**src/rtl/onehot_strobe_decoder_pkg.sv**
```systemverilog
// onehot_strobe_decoder_pkg: shared defaults and FSM state encoding
package onehot_strobe_decoder_pkg;
  localparam int IDX_W_DEF = 4;
  localparam int LEN_W_DEF = 4;
  localparam int DEPTH_DEF = 4;
  localparam logic [1:0] ST_IDLE  = 2'd0;
  localparam logic [1:0] ST_DRIVE = 2'd1;
  localparam logic [1:0] ST_GAP   = 2'd2;
endpackage

```
**src/rtl/onehot_strobe_decoder_if.sv**
```systemverilog
// onehot_strobe_decoder_if: command port and strobe outputs of the decoder
interface onehot_strobe_decoder_if
  import onehot_strobe_decoder_pkg::*;
#(
  parameter int IDX_W = IDX_W_DEF,
  parameter int LEN_W = LEN_W_DEF,
  parameter int DEPTH = DEPTH_DEF
);
  logic                       in_valid;
  logic                       in_ready;
  logic [IDX_W-1:0]           in_idx;
  logic [LEN_W-1:0]           in_len;
  logic [(1<<IDX_W)-1:0]      out_onehot;
  logic                       out_valid;
  logic                       busy;
  logic [$clog2(DEPTH):0]     fifo_count;
  modport master (
    output in_valid, in_idx, in_len,
    input  in_ready, out_onehot, out_valid, busy, fifo_count
  );
  modport slave (
    input  in_valid, in_idx, in_len,
    output in_ready, out_onehot, out_valid, busy, fifo_count
  );
endinterface

```
**src/rtl/onehot_strobe_decoder_sync_fifo.sv**
```systemverilog
// sync_fifo: circular command buffer with occupancy count
module sync_fifo #(
  parameter int W     = 8,
  parameter int DEPTH = 4,
  parameter int PW    = $clog2(DEPTH),
  parameter int CW    = $clog2(DEPTH) + 1
) (
  input  logic          clk,
  input  logic          rst_n,
  input  logic          push,
  input  logic          pop,
  input  logic [W-1:0]  wdata,
  output logic [W-1:0]  rdata,
  output logic [CW-1:0] count,
  output logic          full,
  output logic          empty
);
  logic [W-1:0]  mem [DEPTH];
  logic [PW-1:0] wr_ptr, rd_ptr;
  logic          do_push, do_pop;
  assign full    = count == CW'(DEPTH);
  assign empty   = count == '0;
  assign do_push = push && !full;
  assign do_pop  = pop && !empty;
  assign rdata   = mem[rd_ptr];
  // pointers wrap naturally because DEPTH is a power of two
  always_ff @(posedge clk or negedge rst_n) begin
    if (!rst_n) begin
      wr_ptr <= '0;
      rd_ptr <= '0;
      count  <= '0;
    end else begin
      wr_ptr <= wr_ptr + PW'(do_push);
      rd_ptr <= rd_ptr + PW'(do_pop);
      count  <= count + CW'(do_push) - CW'(do_pop);
    end
  end
  // storage needs no reset; only entries below count are ever read
  always_ff @(posedge clk) begin
    if (do_push) mem[wr_ptr] <= wdata;
  end
endmodule

```
**src/rtl/onehot_strobe_decoder.sv**
```systemverilog
// onehot_strobe_decoder: turns queued (index, length) commands into timed one-hot strobes
module onehot_strobe_decoder
  import onehot_strobe_decoder_pkg::*;
#(
  parameter int IDX_W = IDX_W_DEF,
  parameter int LEN_W = LEN_W_DEF,
  parameter int DEPTH = DEPTH_DEF
) (
  input logic CLK,
  input logic RST_N,
  onehot_strobe_decoder_if.slave bus
);
  localparam int W  = 1 << IDX_W;
  localparam int CW = $clog2(DEPTH) + 1;
  logic [IDX_W+LEN_W-1:0] head;
  logic [IDX_W-1:0]       h_idx;
  logic [LEN_W-1:0]       h_len;
  logic [LEN_W-1:0]       rem;
  logic [1:0]             state;
  logic [W-1:0]           onehot;
  logic [CW-1:0]          count;
  logic                   full, empty, pop;
  assign {h_idx, h_len} = head;
  assign pop = !empty && (state == ST_IDLE || state == ST_GAP);
  sync_fifo #(.W(IDX_W + LEN_W), .DEPTH(DEPTH)) u_fifo (
    .clk   (CLK),
    .rst_n (RST_N),
    .push  (bus.in_valid),
    .pop   (pop),
    .wdata ({bus.in_idx, bus.in_len}),
    .rdata (head),
    .count (count),
    .full  (full),
    .empty (empty)
  );
  // strobe sequencer: load on pop, count down while driving, one forced idle cycle after
  always_ff @(posedge CLK or negedge RST_N) begin
    if (!RST_N) begin
      state  <= ST_IDLE;
      onehot <= '0;
      rem    <= '0;
    end else if (pop) begin
      state  <= ST_DRIVE;
      onehot <= W'(1) << h_idx;
      rem    <= (h_len == '0) ? '0 : h_len - 1'b1;
    end else if (state == ST_DRIVE) begin
      state  <= (rem == '0) ? ST_GAP : ST_DRIVE;
      onehot <= (rem == '0) ? '0 : onehot;
      rem    <= (rem == '0) ? rem : rem - 1'b1;
    end else begin
      state  <= ST_IDLE;
      onehot <= '0;
    end
  end
  assign bus.in_ready   = !full;
  assign bus.out_onehot = onehot;
  assign bus.out_valid  = |onehot;
  assign bus.busy       = (state != ST_IDLE) || !empty;
  assign bus.fifo_count = count;
endmodule

```
**src/flat_wrapper.sv**
```systemverilog
// flat-port wrapper written by rule: the top's interface ports become plain ports
module onehot_strobe_decoder_flat import onehot_strobe_decoder_pkg::*;
#(
  parameter int IDX_W = IDX_W_DEF,
  parameter int LEN_W = LEN_W_DEF,
  parameter int DEPTH = DEPTH_DEF
)
  (CLK, RST_N, bus_in_valid, bus_in_idx, bus_in_len, bus_in_ready, bus_out_onehot, bus_out_valid, bus_busy, bus_fifo_count);
  onehot_strobe_decoder_if #(.IDX_W(IDX_W), .LEN_W(LEN_W), .DEPTH(DEPTH)) bus_i ();
  input logic CLK;
  input logic RST_N;
  input wire logic [$bits(bus_i.in_valid)-1:0] bus_in_valid;
  input wire logic [$bits(bus_i.in_idx)-1:0] bus_in_idx;
  input wire logic [$bits(bus_i.in_len)-1:0] bus_in_len;
  output wire logic [$bits(bus_i.in_ready)-1:0] bus_in_ready;
  output wire logic [$bits(bus_i.out_onehot)-1:0] bus_out_onehot;
  output wire logic [$bits(bus_i.out_valid)-1:0] bus_out_valid;
  output wire logic [$bits(bus_i.busy)-1:0] bus_busy;
  output wire logic [$bits(bus_i.fifo_count)-1:0] bus_fifo_count;
  assign bus_i.in_valid = bus_in_valid;
  assign bus_i.in_idx = bus_in_idx;
  assign bus_i.in_len = bus_in_len;
  assign bus_in_ready = bus_i.in_ready;
  assign bus_out_onehot = bus_i.out_onehot;
  assign bus_out_valid = bus_i.out_valid;
  assign bus_busy = bus_i.busy;
  assign bus_fifo_count = bus_i.fifo_count;
  onehot_strobe_decoder #(.IDX_W(IDX_W), .LEN_W(LEN_W), .DEPTH(DEPTH)) u_core (.CLK(CLK), .RST_N(RST_N), .bus(bus_i));
endmodule
```
**config.mk**
```make
export PLATFORM = asap7
export DESIGN_NAME = onehot_strobe_decoder_flat
export DESIGN_NICKNAME = d
export VERILOG_FILES = /design/src/rtl/onehot_strobe_decoder_pkg.sv /design/src/rtl/onehot_strobe_decoder_if.sv /design/src/rtl/onehot_strobe_decoder_sync_fifo.sv /design/src/rtl/onehot_strobe_decoder.sv /design/src/flat_wrapper.sv
export SDC_FILE = /design/constraint.sdc
export NUM_CORES = 1
export LEC_CHECK = 0
export ABC_AREA = 1
export ABC_CLOCK_PERIOD_IN_PS = 210
export BUFFER_PORTS_ARGS = -buffer_cell BUFx4_ASAP7_75t_R
export CAP_MARGIN = 20
export CORE_MARGIN = 0.75
export CORE_UTILIZATION = 54
export CORNER = BC
export CTS_CLUSTER_DIAMETER = 8
export DETAILED_ROUTE_END_ITERATION = 7
export PLACE_DENSITY = 0.86
export SYNTH_ARGS = -nofsm -noshare
export SYNTH_HDL_FRONTEND = slang
export SYNTH_SLANG_ARGS = --single-unit
```
**constraint.sdc**
```tcl
# times in ps, capacitances in fF
create_clock -name CLK -period 210 [get_ports CLK]
set_input_delay 63 -clock CLK [delete_from_list [all_inputs] [get_ports CLK]]
set_output_delay 63 -clock CLK [all_outputs]
set_load 1 [all_outputs]
```
==> run summary, run 1 <==
CP bufs+invs = 1
Reg2reg setup slack = -13 ps
Cell with the most instances after synthesis = NAND2x1
Num CTS Buffers = 9
Seq/Total Area, Yosys = 44.0%
Layout cell share with drive strength beyond 1 = 29.1%
CP Data Required Time = 147 ps
Kind of critical path = reg2out
Via density = 5.90
Status = finished with violations
Core Box Area = 84.8 sq um
Die Footprint = 116 sq um
Hold/Removal Path Class = in2async
Final setup violation count = 4
Max-cap violations = 0
Latest clock arrival within the worst-skew pair = 45 ps
Final Max Slew Viols = 0
Commonest cells in the netlist = NAND2x1 (64), INVx1 (41), NOR2x1 (37)
Die Y = 10.8 um
CTS tree = done
Placed cells = 463
Final Hold Fails = 0
Leak pwr = 0.0304 uW
Tot GR Track Use = 8.43%
# diodes = 0
IO buf count = 32
Yosys top cell area share = 23.8%
Crit path max-delay family = simple AND/OR/NAND/NOR gates
Clk sink count = 61
Initial Util = 54.5%
Die width = 10.8 um
Via count = 2,873
Clk buf depth = 2
Number of synthesized register bits = 61
Worst Path Max Fanout = 2
Nets = 426
CP Data Arrival Time = 165 ps
Clk pin slew, worst setup/hold paths = 25 ps
FMAX = 4380 MHz
Slew @ Worst Pin = 78.8 ps
Worst-path cell chain = AND4x1 -> AND5x1 -> NAND2x1 -> BUFx4f
Main synth FF type = DFFHQNx1
Crit share post-route = 109%
Final Instance Area = 54.8 sq um
# DRC = 0
Drt total wl = 695 um
Max-slew headroom = 75.4%
Syn_area_per_cell = 0.138 sq um
Element type at the critical path end = primary output
DR pass1 iterations = 3
PwrDens = 55,200 nW/um^2
Pwr Total = 3020 uW
CTS H-tree depth = 3
CTS root buffer = BUFx2
Leading area contributor after synthesis = DFFASRHQNx1
DRT antenna net count = 0
Reg2reg end = u_core.u_fifo.count[2]
Post-synthesis async set-or-reset flop share = 47.5%
Wire per inst = 1.43 um
Synth unique cells = 34
Filler cell count = 442
Non-filler cells, final = 487
Max Clock Skew = 3.82 ps
Min cycle time layout = 228 ps
RePlAce Congestion = 0.549
I/O pin count = 33
Worst path max stage delay = 46 ps
Crit start category = flop
M3 WL post-DR = 351 um
Synth Cell Area = 46.2 sq um
Reg2reg start = u_core.u_fifo.count[0]
M2 WL = 260 um
Cts hold-fix bufs = 0
Worst setup margin = -18.4 ps
Synth Instances = 336
Top cells by area, synth = DFFASRHQNx1 (24%), DFFHQNx1 (20%), NAND2x1 (12%), NOR2x1 (7.0%), OAI21x1 (6.3%)
Area growth, synth to finish = 18.6%
HPWL Detailed = 517 um
Largest net degree at the start of global routing = 30
DR WL M4 = 56 um
Maximum VDD drop = 14.0 mV
FF-to-FF path depth = 9
Total global routing overflow = 0
Iter 0 DRT Violations = 39
Syn. warnings = 1
CP max stage cell = DFFASRHQNx1
Post-Place Cell Area = 52.3 sq um
Vias in the first global route = 2,793
Global-route wire length before repair = 1.22 mm
Failing checks = setup timing
RSZ-0062 raised after global routing = true
Cell Rows = 34
kinds of logic (layout without fill, tap and decap cells):
kind of cell,Yosys count,count (layout),share of synthesized area [%]
AO/OA/AOI/OAI,80,80,18.9
XOR/XNOR,8,8,2.78
adder cells (fa/ha/maj),1,1,0.442
buffers and inverters,57,112,7.92
flip-flops,61,61,44.0
other,1,29,0.0946
AND/OR/NAND/NOR,128,128,25.9
registers in the layout, summed over array words and instances (netlist names):
signal                 count
u_core.rem                 4
u_core.bus.out_onehot     16
u_core.u_fifo.count        3
u_core.u_fifo.rd_ptr       2
u_core.u_fifo.wr_ptr       2
u_core.u_fifo.mem         32
u_core.state               2
where the power goes:
group,internal (uW),switching [uW]
registers,772,146
logic,843,931
clock network,164,169
layout by cell type (no fill, tap or decap), types with 3 or more instances in the layout:
cell type,netlist,routed
AOI21x1,5,5
BUFx6f,2,5
INVx1,41,40
AND2x2,5,5
NAND2x2,6,6
OAI21x1,25,25
BUFx4,0,29
NAND2x1,64,64
NOR2x1,37,37
INVx4,1,3
OA21x2,26,26
TIEHIx1,1,29
AO21x1,16,16
XOR2x2,8,8
BUFx2,0,9
AND3x1,3,3
BUFx12,0,3
OAI22x1,6,6
DFFASRHQNx1,29,29
DFFHQNx1,32,32
INVx2,3,4
BUFx3,6,14
worst max path at each step:
stage                                   to  slack (ps)  cells past startpoint                      start
CTS                          bus_out_valid         -20                      4  u_core.bus.out_onehot[11]
floorplan           u_core.u_fifo.count[2]         -22                      8     u_core.u_fifo.count[1]
detailed placement  u_core.u_fifo.count[2]          -5                      7               bus_in_valid
finish                       bus_out_valid         -18                      4   u_core.bus.out_onehot[7]
global route                 bus_out_valid         -26                      4   u_core.bus.out_onehot[6]
global placement    u_core.u_fifo.count[2]         0.3                      7               bus_in_valid
stage by stage:
step                setup TNS [ps]  hold WS (ps)  setup slack (ps)  util [%]
floorplan                    -22.0          43.0             -22.0         -
global placement                 0          44.3             0.258      61.7
detailed placement           -5.29          44.3             -5.29      61.7
CTS                          -50.3          23.2             -20.1      64.4
global route                 -80.2          19.2             -25.7      64.7
finish                       -51.5          20.9             -18.4      64.7
what timing repair did:
action                                  4_1_cts  5_1_grt
setup buffers                                 6        2
pin swaps                                     4        2
endpoints found under the setup margin        4        4
resized for setup                             3        2
final cells by class:
type	count	area (sq um)	area share, %
Tie cell	29	1.27	2.31
Clock buffer	12	1.36	2.47
Tap cell	68	1.98	3.62
Timing Repair Buffer	50	5.15	9.39
Clock inverter	4	0.321	0.585
Inverter	46	2.22	4.04
Multi-Input combinational cell	217	22.2	40.5
Sequential cell	61	20.3	37.1
layer usage:
| layer | track usage (%) | share of wire [%] |
|---|---|---|
| M6 | 0 | 0 |
| M3 | 16.9 | 51 |
| M5 | 3.70 | 3.9 |
| M4 | 2.37 | 8.1 |
| M7 | 0 | 0 |
| M2 | 18.4 | 37 |
Power figures use the tool's default switching activity.
==> run 2: changes to the inputs <==
Settings changed: ABC_CLOCK_PERIOD_IN_PS 210 to 190.
Clock period 210 ps to 190 ps, I/O delays scaled along.
==> run 2 against run 1 <==
The run still ends with setup timing unresolved. Combinational power up 26%. Routed wire length increased by 19%. Via count increased by 9.9%. Largest cell class unchanged.
==> run summary, run 2 (same netlist as run 1, synthesis figures left out) <==
Status = finished with violations
Failing checks = setup timing
Die width = 10.8 um (unchanged)
CP Data Required Time = 133 ps (-14 ps)
CP bufs+invs = 4 (+3)
Slew @ Worst Pin = 79.7 ps (+0.929 ps)
Top Layer Used = M5
FF-to-FF path depth = 10 (+1)
Clk pin slew, worst setup/hold paths = 20 ps (-4 ps)
Final Max Slew Viols = 0 (unchanged)
Leak pwr = 0.0336 uW (+10%)
Non-filler cells, final = 514 (+5.5%)
Hold/Removal Path Class = in2async
Die Footprint = 116 sq um (unchanged)
DRT antenna net count = 0 (unchanged)
Min cycle time layout = 223 ps
Most frequent cells in the layout = NAND2x1 (63), INVx1 (37), NOR2x1 (35)
Most common cell after layout, fill and taps aside = NAND2x1
Final setup violation count = 27 (+23)
Max Clock Skew = 4.01 ps (+0.192 ps)
CTS root buffer = BUFx2
Clk sink count = 61 (unchanged)
Via count = 3,157 (+9.9%)
DR pass1 iterations = 2 (-1)
Most frequent CP cell = BUFx6f
Via density = 6.14 (+4.1%)
M2 WL = 286 um (+10%)
Iter 0 DRT Violations = 35 (-10%)
RSZ-0062 raised after global routing = true
CTS H-tree depth = 3 (unchanged)
RePlAce Congestion = 0.552 (+0.49%)
Tot GR Track Use = 8.79% (+0.36 points)
Max-cap violations = 0 (unchanged)
Setup TNS = -270 ps (-219 ps)
PwrDens = 62,100 nW/um^2 (+13%)
Area growth, synth to finish = 25.9%
CTS tree = done
Post-Place Cell Area = 53.2 sq um (+1.8%)
HPWL Detailed = 536 um (+3.8%)
# DRC = 0 (unchanged)
Clk buf depth = 2 (unchanged)
M3 WL post-DR = 450 um (+28%)
Final Hold Fails = 0 (unchanged)
Crit path depth = 5 (+1)
Nets = 453 (+6.3%)
Kind of critical path = reg2out
Num CTS Buffers = 9 (unchanged)
Cell Rows = 34 (unchanged)
# diodes = 0 (unchanged)
Worst-path cell chain = BUFx6f -> INVx8 -> BUFx6f -> OR5x1 -> BUFx4f
Final Instance Area = 58.2 sq um (+6.1%)
Vias in the first global route = 2,995 (+7.2%)
Total global routing overflow = 0 (unchanged)
I/O pin count = 33 (unchanged)
FMAX = 4490 MHz
Filler cell count = 408 (-7.7%)
Worst setup margin = -32.6 ps (-14.1 ps)
Worst path max stage delay = 45 ps (about the same)
DR WL M4 = 70 um (+25%)
CP Data Arrival Time = 166 ps (about the same)
Largest net degree at the start of global routing = 30 (unchanged)
Crit start category = flop
Layout cell share with drive strength beyond 1 = 34.8% (+5.6 points)
Latest clock arrival within the worst-skew pair = 45 ps (about the same)
Wire per inst = 1.61 um (+13%)
Maximum VDD drop = 15.6 mV (+12%)
Crit path max-delay family = buffers and inverters
Crit share post-route = 117%
Max reg flops = 32 (unchanged)
Worst Path Max Fanout = 2 (unchanged)
IO buf count = 32 (unchanged)
Max-slew headroom = 75.1% (-0.29 points)
Global-route wire length before repair = 1.29 mm (+5.8%)
Reg2reg setup slack = -27 ps (-14 ps)
Reg2reg start = u_core.u_fifo.count[2]
Initial Util = 54.5% (unchanged)
Placed cells = 473 (+2.2%)
Pwr Total = 3620 uW (+20%)
Largest Register = u_core.u_fifo.mem
Die Y = 10.8 um (unchanged)
Drt total wl = 828 um (+19%)
Element type at the critical path end = primary output
Reg2reg end = u_core.u_fifo.count[2]
Crit path to = bus_busy
Core Box Area = 84.8 sq um (unchanged)
Worst hold slack = 18.8 ps (-2.09 ps)
CP max stage cell = DFFASRHQNx1
CP startpoint = u_core.u_fifo.count[2]
## run 2: through the flow
step	setup slack [ps]	util, %
finish	-32.6	68.6
global route	-41.0	68.6
CTS	-33.0	65.7
detailed placement	-15.4	62.8
global placement	-12.2	62.8
floorplan	-42.0	-
## run 2: timing repair
item | 4_1_cts | 5_1_grt
pin swaps | 11 | 17
setup buffers | 6 | 15
endpoints found under the hold margin | 0 | 0
resized for setup | 13 | 19
endpoints found under the setup margin | 7 | 57
hold buffers | 0 | 0
gates cloned | 0 | 4
## run 2: worst min path at each step
stage | start | end | depth (start not counted)
2_1_floorplan | RST_N | u_core.bus.out_onehot[0] | 0
3_3_place_gp | u_core.u_fifo.mem[3][2] | u_core.u_fifo.mem[3][2] | 2
3_5_place_dp | u_core.u_fifo.mem[3][2] | u_core.u_fifo.mem[3][2] | 2
4_1_cts | RST_N | u_core.u_fifo.wr_ptr[0] | 1
5_1_grt | RST_N | u_core.u_fifo.wr_ptr[0] | 1
6_report | RST_N | u_core.u_fifo.count[0] | 1
## run 2: cell type report
class | count | area (sq um) | area share, %
Sequential cell | 61 | 20.3 | 34.9
Inverter | 46 | 2.26 | 3.88
Multi-Input combinational cell | 221 | 23.0 | 39.6
Timing Repair Buffer | 73 | 7.67 | 13.2
Tie cell | 29 | 1.27 | 2.18
Tap cell | 68 | 1.98 | 3.41
Clock buffer | 16 | 1.63 | 2.81
## run 2: power breakdown
part	total [uW]	internal, uW	switching (uW)
Clock	354	189	166
Sequential	1030	854	175
Combinational	2230	1110	1120
Total	3620	2150	1470
## run 2: metal layers
layer	global-route usage (%)	vias to the layer above
M1	-	1244
M2	18.7	1727
M3	18.5	159
M4	2.80	27
M5	2.87	0
M6	0	0
M7	0	-
## run 2: worst reg2reg max path, stage by stage, from the launching register on
cell and delay, ps:
DFFASRHQNx1 45, BUFx6f 18, INVx8 6, BUFx6f 11
NAND2x2 8, NAND2x2 10, XOR2x2 28, NOR2x1 11
FAx1 18, XOR2x2 29, XOR2x2 23
==> run 3: changes to the inputs <==
Settings changed: PLACE_DENSITY 0.86 to 0.87, REMOVE_ABC_BUFFERS set to 1.
==> run 3 against run 2 <==
The run still ends with setup timing unresolved. Sequential share of layout area increased by 0.48 points. Cell count fell by 1.2%. Maximum frequency fell by 0.31%. Hold slack lost 2.7 ps. Largest power group unchanged. Combinational power is 2% lower. Die area is the same. Sequential cell count stayed put. Setup slack got worse by 0.70 ps. Routed wire length is 7.4% lower. First-iteration DRC count up 74%.
==> run summary, run 3 (same netlist as run 1, synthesis figures left out) <==
Max-slew headroom = 79.1% (+4.0 points)
# DRC = 0 (unchanged)
Max-cap violations = 0 (unchanged)
Area of the multi-input gates = 22.8 sq um (-0.89%)
CTS tree = done
Iter 0 DRT Violations = 61 (+74%)
Initial Util = 54.5% (unchanged)
DR pass1 iterations = 4 (+2)
CP max stage cell = DFFASRHQNx1
RePlAce Congestion = 0.558 (+1.0%)
Leak pwr = 0.0326 uW (-2.7%)
Crit path depth = 4 (-1)
Worst path max stage delay = 47 ps (+2 ps)
CP Data Required Time = 133 ps (about the same)
Worst setup margin = -33.3 ps (-0.699 ps)
Die Y = 10.8 um (unchanged)
Storage element area = 20.3 sq um (unchanged)
Final Instance Area = 57.4 sq um (-1.4%)
Via density = 6.16 (+0.28%)
Slew @ Worst Pin = 67.0 ps (-12.7 ps)
Largest Register = u_core.u_fifo.mem
FMAX = 4480 MHz (-0.31%)
RSZ-0062 raised after global routing = true
Final setup violation count = 23 (-15%)
PwrDens = 61,700 nW/um^2 (-0.79%)
IO buf count = 32 (unchanged)
Largest net degree at the start of global routing = 30 (unchanged)
Min cycle time layout = 223 ps (+0.699 ps)
Reg2reg setup slack = -25 ps (+2 ps)
DR WL M4 = 64 um (-8.6%)
Cts hold-fix bufs = 0 (unchanged)
Clk buf depth = 2 (unchanged)
Crit path to = bus_out_valid
Hold/Removal Path Class = in2async
Max reg flops = 32 (unchanged)
Core Box Area = 84.8 sq um (unchanged)
Via count = 3,129 (-0.89%)
Worst Path Max Fanout = 2 (unchanged)
Reg2reg start = u_core.u_fifo.count[2]
# diodes = 0 (unchanged)
Num CTS Buffers = 9 (unchanged)
Worst-path cell chain = AND4x1 -> AND5x1 -> NAND2x1 -> BUFx4f
Wire per inst = 1.51 um (-6.3%)
Maximum VDD drop = 16.2 mV (+3.7%)
Clk pin slew, worst setup/hold paths = 25 ps (+5 ps)
Area growth, synth to finish = 24.2%
Most common cell after layout, fill and taps aside = NAND2x1
Die Footprint = 116 sq um (unchanged)
CTS H-tree depth = 3 (unchanged)
Max Clock Skew = 3.81 ps (-0.204 ps)
DRT antenna net count = 0 (unchanged)
FF-to-FF path depth = 10 (unchanged)
I/O pin count = 33 (unchanged)
Crit path max-delay family = simple AND/OR/NAND/NOR gates
Tot GR Track Use = 8.27% (-0.52 points)
Latest clock arrival within the worst-skew pair = 46 ps (about the same)
Nets = 447 (-1.3%)
Total global routing overflow = 0 (unchanged)
Crit share post-route = 118% (+0.37 points)
Layout cell share with drive strength beyond 1 = 34.1% (-0.66 points)
Vias in the first global route = 2,815 (-6.0%)
Die width = 10.8 um (unchanged)
Failing checks = setup timing
Final Hold Fails = 0 (unchanged)
CP startpoint = u_core.bus.out_onehot[7]
Final Max Slew Viols = 0 (unchanged)
Clk sink count = 61 (unchanged)
Kind of critical path = reg2out
Element type at the critical path end = primary output
Cell Rows = 34 (unchanged)
Drt total wl = 767 um (-7.4%)
CTS root buffer = BUFx2
Most frequent cells in the layout = NAND2x1 (63), INVx1 (39), NOR2x1 (32), DFFHQNx1 (32)
Reg2reg end = u_core.u_fifo.count[2]
M2 WL = 292 um (+2.1%)
Post-Place Cell Area = 53.4 sq um (+0.27%)
CP bufs+invs = 1 (-3)
Status = finished with violations
CP Data Arrival Time = 166 ps (about the same)
Pwr Total = 3540 uW (-2.1%)
Crit start category = flop
Global-route wire length before repair = 1.20 mm (-6.7%)
Filler cell count = 411 (+0.74%)
HPWL Detailed = 516 um (-3.8%)
M3 WL post-DR = 385 um (-14%)
## run 3: cell types whose count changed in the layout (fill, tap and decap cells not counted), sizes merged
| cell | before | now |
|---|---|---|
| INV | 46 | 51 |
| NAND2 | 74 | 72 |
| BUF | 89 | 80 |
## run 3: final cells by class
cell class	count	area share, %
multi-input cells	219	39.8
flip-flops and latches	61	35.4
repair buffers	69	12.7
inverters	46	3.89
well taps	68	3.46
tie cells	29	2.21
clock buffers	11	1.85
clock inverters	5	0.686
## run 3: stage by stage
| step | setup slack, ps | hold WS (ps) | TNS (ps) | utilization [%] | instances |
|---|---|---|---|---|---|
| finish | -33.3 | 16.1 | -167 | 67.7 | 508 |
| CTS | -36.3 | 16.1 | -121 | 65.2 | 493 |
| global placement | -12.7 | 44.3 | -12.7 | 63.0 | 474 |
| global route | -39.8 | 12.7 | -385 | 67.7 | 508 |
| detailed placement | -14.3 | 44.4 | -14.3 | 63.0 | 474 |
| floorplan | -56.0 | 40.1 | -848 | - | 353 |
## run 3: timing repair
item | 4_1_cts | 5_1_grt
resized for setup | 8 | 20
endpoints found under the hold margin | 0 | 0
setup buffers | 3 | 12
cloned | 0 | 3
setup endpoints to repair | 7 | 34
pin swaps | 6 | 19
## run 3: worst min path at each step
stage,start,end,cells after the start
2_1_floorplan,RST_N,u_core.bus.out_onehot[0],0
3_3_place_gp,u_core.u_fifo.mem[3][2],u_core.u_fifo.mem[3][2],2
3_5_place_dp,u_core.u_fifo.mem[2][2],u_core.u_fifo.mem[2][2],2
4_1_cts,RST_N,u_core.u_fifo.count[0],1
5_1_grt,RST_N,u_core.u_fifo.wr_ptr[0],1
6_report,RST_N,u_core.u_fifo.wr_ptr[0],1
## run 3: power breakdown
group	switching, uW	internal (uW)	total [uW]
Sequential	167	853	1020
Clock	190	137	327
Combinational	1110	1080	2190
Total	1470	2070	3540
## run 3: per-layer routing
metal	vias to the layer above	part of all wire [%]	GRT usage [%]
M2	1719	38	18.1
M7	-	0	0
M1	1230	-	-
M4	25	8.3	1.94
M3	155	50	16.9
M6	0	0	0
M5	0	3.3	3.58
